**config.mk**
```make
export PLATFORM = ihp-sg13g2
export DESIGN_NAME = mem_loader
export DESIGN_NICKNAME = d
export VERILOG_FILES = /design/src/rtl/mem_loader_pkg.sv /design/src/rtl/mem_loader_sum.sv /design/src/rtl/mem_loader.sv
export SDC_FILE = /design/constraint.sdc
export NUM_CORES = 1
export LEC_CHECK = 0
export BUFFER_PORTS_ARGS = -buffer_cell sg13g2_buf_2
export CORE_UTILIZATION = 40
export DETAILED_ROUTE_END_ITERATION = 8
export PLACE_DENSITY = 0.72
export SLEW_MARGIN = 20
export SYNTH_ARGS = -nofsm -noshare
export SYNTH_HDL_FRONTEND = slang
export SYNTH_HIERARCHICAL = 1
export SYNTH_SLANG_ARGS = --single-unit
```
**constraint.sdc**
```tcl
create_clock -name clk -period 2.57 [get_ports clk]
set_input_delay 0.257 -clock clk [delete_from_list [all_inputs] [get_ports clk]]
set_output_delay 0.257 -clock clk [all_outputs]
set_load 0.01 [all_outputs]
```
**src/rtl/mem_loader_pkg.sv**
```systemverilog
// mem_loader_pkg: definitions shared by the memory loader and the CPU/memory
// bus mux that selects between the loader and the CPU.
//   state_t         loader FSM state encoding (also exported for debug)
//   MEM_AW          default memory word-address width (AWIDTH-1)
//   sum16()         16-bit modular add used by the checksum accumulators
package mem_loader_pkg;

  localparam int AWIDTH_DEFAULT = 16;
  localparam int DWIDTH_DEFAULT = 16;
  localparam int MEM_AW         = AWIDTH_DEFAULT - 1;

  typedef enum logic [2:0] {
    ST_IDLE = 3'd0,
    ST_HI   = 3'd1,
    ST_LO   = 3'd2,
    ST_WR   = 3'd3,
    ST_RQ   = 3'd4,
    ST_RW   = 3'd5,
    ST_CK   = 3'd6,
    ST_DONE = 3'd7
  } state_t;

  // Checksums are plain 16-bit sums; the carry out is deliberately dropped.
  function automatic logic [15:0] sum16(input logic [15:0] a, input logic [15:0] b);
    return a + b;
  endfunction

endpackage

```
**src/rtl/mem_loader_sum.sv**
```systemverilog
// mem_loader_sum: 16-bit modular accumulator.
//   clk, rst  clock, asynchronous active-high reset (sum -> 0)
//   clr       synchronous clear; wins over add
//   add       add din into the running sum this cycle
//   din       value to accumulate
//   sum       current accumulated value (carry discarded)
module mem_loader_sum
  import mem_loader_pkg::*;
(
  input  logic        clk,
  input  logic        rst,
  input  logic        clr,
  input  logic        add,
  input  logic [15:0] din,
  output logic [15:0] sum
);

  always_ff @(posedge clk or posedge rst) begin
    if (rst) begin
      sum <= '0;
    end else if (clr) begin
      sum <= '0;
    end else if (add) begin
      sum <= sum16(sum, din);
    end
  end

endmodule

```
**src/rtl/mem_loader.sv**
```systemverilog
// mem_loader: bus initiator that loads a host byte stream into memory and
// verifies it by reading the range back and comparing 16-bit checksums.
//   clk, rst       clock, asynchronous active-high reset
//   start          begin a load (only honoured in IDLE)
//   base_addr      first word address, captured on start
//   word_count     number of words to load, captured on start
//   in_valid/in_data/in_ready   host byte stream
//   mem_re/mem_we/memaddr/wmemdata/rmemdata   memory bus (read data one
//                  cycle after mem_re)
//   busy           high whenever the FSM is not in IDLE
//   done           one-cycle pulse at the end of a load
//   err            sticky failure flag, rises with done, cleared by start
//   cpu_rst_hold   keeps the CPU in reset until a load verifies cleanly
//   state_dbg      current FSM state
//
// Stream handshake: a byte transfers on a rising edge where in_valid and
// in_ready are both high; in_valid may be held or dropped freely, and
// in_ready depends only on the FSM state (high in HI and LO).
module mem_loader
  import mem_loader_pkg::*;
#(
  parameter int AWIDTH = 16,
  parameter int DWIDTH = 16
) (
  input  logic              clk,
  input  logic              rst,
  input  logic              start,
  input  logic [AWIDTH-2:0] base_addr,
  input  logic [AWIDTH-1:0] word_count,
  input  logic              in_valid,
  input  logic [7:0]        in_data,
  output logic              in_ready,
  output logic              mem_re,
  output logic              mem_we,
  output logic [AWIDTH-2:0] memaddr,
  output logic [DWIDTH-1:0] wmemdata,
  input  logic [DWIDTH-1:0] rmemdata,
  output logic              busy,
  output logic              done,
  output logic              err,
  output logic              cpu_rst_hold,
  output state_t            state_dbg
);

  localparam int MAW = AWIDTH - 1;
  // Largest legal word_count: the whole address space, 2^(AWIDTH-1) words.
  localparam logic [AWIDTH-1:0] MAX_COUNT = {1'b1, {(AWIDTH-1){1'b0}}};

  if (DWIDTH != 16) begin : g_dwidth_check
    $error("mem_loader: only DWIDTH=16 is supported");
  end

  state_t            state;
  state_t            state_next;
  logic [AWIDTH-1:0] index_q;
  logic [AWIDTH-1:0] index_next;
  logic [AWIDTH-1:0] index_inc;
  logic [MAW-1:0]    base_q;
  logic [AWIDTH-1:0] count_q;
  logic [7:0]        hi_q;
  logic              err_pend;
  logic              start_acc;
  logic              byte_hs;
  logic              too_big;
  logic [15:0]       wsum;
  logic [15:0]       rsum;

  assign in_ready  = (state == ST_HI) || (state == ST_LO);
  assign byte_hs   = in_valid && in_ready;
  assign too_big   = word_count > MAX_COUNT;
  assign index_inc = index_q + AWIDTH'(1);
  assign state_dbg = state;

  // State register
  always_ff @(posedge clk or posedge rst) begin
    if (rst) begin
      state <= ST_IDLE;
    end else begin
      state <= state_next;
    end
  end

  // Next state and next word index
  always_comb begin
    state_next = state;
    index_next = index_q;
    start_acc  = 1'b0;
    case (state)
      ST_IDLE: begin
        if (start) begin
          start_acc  = 1'b1;
          index_next = '0;
          if (word_count == '0 || too_big) begin
            state_next = ST_DONE;
          end else begin
            state_next = ST_HI;
          end
        end
      end
      ST_HI: begin
        if (byte_hs) state_next = ST_LO;
      end
      ST_LO: begin
        if (byte_hs) state_next = ST_WR;
      end
      ST_WR: begin
        // The last write rewinds the index so verification starts at base.
        if (index_inc == count_q) begin
          index_next = '0;
          state_next = ST_RQ;
        end else begin
          index_next = index_inc;
          state_next = ST_HI;
        end
      end
      ST_RQ: begin
        state_next = ST_RW;
      end
      ST_RW: begin
        index_next = index_inc;
        state_next = (index_inc == count_q) ? ST_CK : ST_RQ;
      end
      ST_CK: begin
        state_next = ST_DONE;
      end
      ST_DONE: begin
        state_next = ST_IDLE;
      end
      default: begin
        state_next = ST_IDLE;
      end
    endcase
  end

  // Registered outputs and datapath. Bus strobes are registered from the
  // next state so they are high exactly while the FSM sits in WR / RQ; the
  // address uses the next index so it is already correct in that cycle.
  // done, err and cpu_rst_hold are registered from DONE, so they change
  // together in the cycle after DONE.
  always_ff @(posedge clk or posedge rst) begin
    if (rst) begin
      index_q      <= '0;
      base_q       <= '0;
      count_q      <= '0;
      hi_q         <= '0;
      mem_re       <= 1'b0;
      mem_we       <= 1'b0;
      memaddr      <= '0;
      wmemdata     <= '0;
      busy         <= 1'b0;
      done         <= 1'b0;
      err          <= 1'b0;
      err_pend     <= 1'b0;
      cpu_rst_hold <= 1'b1;
    end else begin
      index_q <= index_next;
      mem_we  <= (state_next == ST_WR);
      mem_re  <= (state_next == ST_RQ);
      busy    <= (state_next != ST_IDLE);
      done    <= (state == ST_DONE);

      if (state_next == ST_WR || state_next == ST_RQ) begin
        memaddr <= base_q + index_next[MAW-1:0];
      end

      if (start_acc) begin
        base_q   <= base_addr;
        count_q  <= word_count;
        err      <= 1'b0;
        err_pend <= too_big;
      end

      if (state == ST_HI && byte_hs) begin
        hi_q <= in_data;
      end

      if (state == ST_LO && byte_hs) begin
        wmemdata <= {hi_q, in_data};
      end

      if (state == ST_CK) begin
        err_pend <= (rsum != wsum);
      end

      if (state == ST_DONE) begin
        err          <= err_pend;
        cpu_rst_hold <= err_pend;
      end
    end
  end

  mem_loader_sum u_wsum (
    .clk (clk),
    .rst (rst),
    .clr (start_acc),
    .add (state == ST_WR),
    .din (wmemdata),
    .sum (wsum)
  );

  mem_loader_sum u_rsum (
    .clk (clk),
    .rst (rst),
    .clr (start_acc),
    .add (state == ST_RW),
    .din (rmemdata),
    .sum (rsum)
  );

endmodule

```
Word level (Yosys, flattened, before mapping) --
Cells that the tools add are included.
Storage, ports and cells: register bits after elaboration 128, output and inout bits 41
Cells by class: add/sub/neg operators 4, order comparisons 1, equal/unequal tests 12, muxes and demuxes 20, reductions and logical operators 15
Operators with widths (number):
- $mux 16 | 6
- $pmux 16 s3 | 1
- $add 16x16->16 | 2
- $pmux 3 s8 | 1
- $add 16x1->16 const B | 1
- $eq 16x16->1 | 1
- $gt 16x16->1 const B | 1
- $logic_not 16->1 | 1
- $ne 16x16->1 | 1
- $add 15x15->15 | 1
- $eq 3x3->1 const B | 5
- $mux 3 | 5
- $eq 3x2->1 const B | 3
- $reduce_bool 2->1 | 4
- $mux 1 | 6
- $reduce_bool 3->1 | 2
- $eq 3x1->1 const B | 1
- $logic_and 1x1->1 | 3
- $logic_not 3->1 | 1
- $logic_or 1x1->1 | 3
- $mux 2 | 1
- $ne 2x2->1 const B | 1
- $reduce_and 2->1 | 1

Longest topological paths before layout --
depth after elaboration 7, mapped depth 21

Cells and area by module --
The synthesis kept the hierarchy.
Modules (own cells, without submodules):
- mem_loader | times used 1, cells an instance 583, area each 10051.6 um2
- mem_loader_sum | times used 2, cells an instance 185, area each 2407.6 um2

Worst setup path after synthesis --
Ideal clock, no wire load.
kind register to register, start reg index_q[0], end reg memaddr[12], setup time 0.123 ns, arrival 2.644 ns, data required time 2.447 ns, path slack -0.196 ns, cell stages (with the launch flop) 20, buffers on the path 2, period minus slack after synthesis 2.766 ns, path through dfrbpq_1 -> buf_8 -> nand4_1 -> buf_4 -> or4_1 -> o21ai_1 -> nand4_1 -> a221oi_1 -> a21oi_2 -> a221oi_1 -> nand3_1 -> a21oi_2 -> o21ai_1 -> a221oi_1 -> o21ai_1 -> nand3_1 -> a21o_2 -> a221oi_1 -> xnor2_1 -> a21oi_1
Between the ends: cells in the longest elaborated chain, start to end 6
RTL lines:
- start, declared | RTL line mem_loader.sv:55 | logic [AWIDTH-1:0] index_q;
- start signal, assigned | RTL line mem_loader.sv:156 | index_q <= index_next;
- branches (longest 6 deep; another with $add 16x1->16)
- end signal, assigned | RTL line mem_loader.sv:163 | memaddr <= base_q + index_next[MAW-1:0];
- end, declared | RTL line mem_loader.sv:35 | output logic [AWIDTH-2:0] memaddr,
Parallel ways; which one is timed is not known. The select of a mux whose other input is x is not followed. A chain may end at the register's enable or synchronous reset.

Final worst setup path --
start reg index_q[0], end reg memaddr[11]
RTL lines:
- $add 16x1->16 * | RTL line mem_loader.sv:71 | assign index_inc = index_q + AWIDTH'(1);
- $eq 16x16->1 | RTL line mem_loader.sv:108 | if (index_inc == count_q) begin
- $mux 16 | RTL line mem_loader.sv:108
- $pmux 16 s3 * | RTL line mem_loader.sv:88 | case (state)
- net index_next[2] | RTL line mem_loader.sv:56 | logic [AWIDTH-1:0] index_next;
- $add 15x15->15 * | RTL line mem_loader.sv:163
The timed path passes the listed nets; every way through them passes the cells marked *. The select of a mux whose other input is x is not followed.

==> impl_metrics.ini <==
[worst_setup_path]
cp_slowest_cell = a221oi_1
cpPeakStageDelay_ns = 0.23
r2r_cells = 25
cp_num_buf_inv = 9
critPathTopFamily = compound AO/OA/AOI/OAI gates
r2r_setup_slack_ns = -0.41
r2r-start = index_q[0]
startpoint_type = flip-flop
end_kind = flip-flop
cpMostUsedCell = buf_1
timing.rr.end = memaddr[11]
cp.arrival_ns = 3.23
critPathKind = flip-flop to flip-flop
required_ns = 2.82
path_max_fanout = 4

[die]
std_cell_rows = 50
die_y_um = 228
dieWidth_um = 228
tap_cells = 0
start_util_pct = 40.9
die_area_mm2 = 0.0519
core_mm2 = 0.0364
io_pins = 100

[global_route]
grt_pass1_vias = 7707
overflow = 0
antenna_found_initial = 0
grt_pass1_wl_um = 49100
grt_max_degree = 17
track_usage_pct = 8.01

[finish]
final_cell_mix = buf_1 (173), dfrbpq_1 (127), buf_2 (117)
area_growth_pct = 24.0
finalNonFillerCells = 1253
diodes = 0
final_layout_size_suffix_gt1_share_pct = 15.5
n_fill_cell = 2060
fin_nets = 1314
final_common_cell = buf_1
post-route-util_pct = 50.7

[route]
drt_iter0_markers = 404
wl_per_cell_um = 24.7
vias_per_cell = 6.09
vias = 7629
drtAntennaViolNets = 0
firstDrtPassIters = 5
drc = 0
wl_um = 30900

[synth]
synth_area_mm2 = 0.0149
syn_nets = 1012
netlist_instances = 953
yosys_register_bits = 128
synthDistinctLibCells = 33
ys.flop_type = dfrbpq_1
seq_area_frac_synth_pct = 42.2
avgSynthCellArea_um2 = 15.6
yosys_warnings = 5

[clocking]
htreeDepth = 5
ctsHoldBuffers = 0
path_clk_slew_ns = 0.03
insertion_delay_ns = 0.37
clockBufferDepth = 3
cts_tree = done
numCtsBuffers = 49
cts_sinks = 128
cts-root-buf = buf_8

[placed_design]
dp_hpwl_um = 24500
gp_congestion = 0.502
dp_cells = 1192
port-buffer-count = 99
dpl_worst_slack_ns = -0.359

[run_status]
violations = max-fanout violations, negative setup slack
status = finished with violations

[sta]
skew_ns = 0.0136
fmax_mhz = 336
min_period_ns = 2.98
drv_fanout = 1
rsz0062_at_grt = true
worst_slack_ns = -0.407
slew_headroom_pct = 84.7
maxSlewViolCount = 0
tightest_slew_ns = 0.383
finalCritPeriodShare_pct = 116
hold_violations = 0
setup_viol = 7

[worst_hold_path]
hp-class = input pin to flip-flop
min_from = base_addr[1]
min_to = base_q[1]
holdPathStages = 2

[power_and_ir_drop]
power_density_mw_per_mm2 = 578
ir_worst_vdd_uv = 12500
leakage_uw = 1.24

[flow_run]
maxCapViolations = 0
[flip-flops by register name (all words and copies together), names as in the netlist]
| register | cells |
|---|---|
| mem_re | 1 |
| cpu_rst_hold | 1 |
| base_q | 15 |
| mem_we | 1 |
| u_rsum/sum | 16 |
| err_pend | 1 |
| wmemdata | 16 |
| hi_q | 8 |
| index_q | 16 |
| done | 1 |
| busy | 1 |
| state_dbg | 3 |
| count_q | 16 |
| u_wsum/sum | 16 |
| err | 1 |
| memaddr | 15 |
[per-stage QoR]
| step | setup TNS [ns] | cell area (um^2) | total power (uW) | hold slack [ns] |
|---|---|---|---|---|
| floorplan | -0.508 | 14900 | 6780 | 0.263 |
| global placement | -0.907 | 16800 | 7950 | 0.277 |
| detailed placement | -1.51 | 16800 | 8040 | 0.282 |
| CTS | -1.17 | 18400 | 10700 | 0.0558 |
| global route | -4.26 | 18400 | 11300 | 0.0388 |
| finish | -2.16 | 18400 | 10700 | 0.0809 |
[cell type report]
type / instances / area (um^2) / share of cell area (%)
multi-input combinational: 722 / 7920 / 43.0
sequential: 128 / 6270 / 34.0
timing repair buffer: 296 / 2420 / 13.1
clock buffer: 49 / 1500 / 8.16
inverter: 58 / 316 / 1.71
[worst max path at each step]
stage                     from           to  cells past startpoint
floorplan           index_q[1]  memaddr[12]                     19
global placement    index_q[0]  memaddr[12]                     20
detailed placement  index_q[0]  memaddr[12]                     19
CTS                 index_q[0]  memaddr[14]                     22
global route        index_q[0]  memaddr[12]                     24
finish              index_q[0]  memaddr[11]                     25
[synthesized netlist by cell type (11+ instances only)]
cell type	n	share of area [%]
a21oi_2	11	1.1
nor4_1	16	1.2
nand4_1	25	1.8
nor2_1	88	4.3
nand3_1	31	1.9
or3_1	13	1.1
nand2b_1	11	0.67
dfrbpq_1	128	42
nor2b_1	25	1.5
buf_1	37	1.8
o21ai_1	65	4.0
mux2_1	71	8.7
or2_1	21	1.3
xor2_1	33	3.2
nand2_1	90	4.4
a22oi_1	11	0.80
xnor2_1	70	6.8
a21oi_1	59	3.6
a221oi_1	17	1.7
inv_1	58	2.1
nor3_1	19	1.2
[power breakdown]
part	internal, uW	switching, uW
logic	1780	1870
registers	3870	565
clock network	1840	729
[metal layers]
layer   vias up  global-route usage (%)  wire, um
Metal2     3435                    19.2     16000
Metal4        3                   0.160      1070
Metal1     3998                       -         -
Metal5        -                       0        24
Metal3      193                    13.3     13900
[cell families (layout without fill, tap and decap cells)]
| kind of cell | after synthesis | count (layout) | share of synthesized area, % |
|---|---|---|---|
| buffers and inverters | 103 | 403 | 4.75 |
| muxes | 71 | 71 | 8.67 |
| and+or+nand+nor | 374 | 374 | 22.3 |
| AOI/OAI and AO/OA | 174 | 174 | 12.1 |
| xor gates and xnor gates | 103 | 103 | 10.1 |
| DFF | 128 | 128 | 42.2 |
[repair_timing]
action,4_1_cts,5_1_grt
setup endpoints to repair,7,15
gates resized for setup,6,5
pin swaps,17,17
setup buffers,8,4
Note: power is estimated with default switching activity, not from simulation.
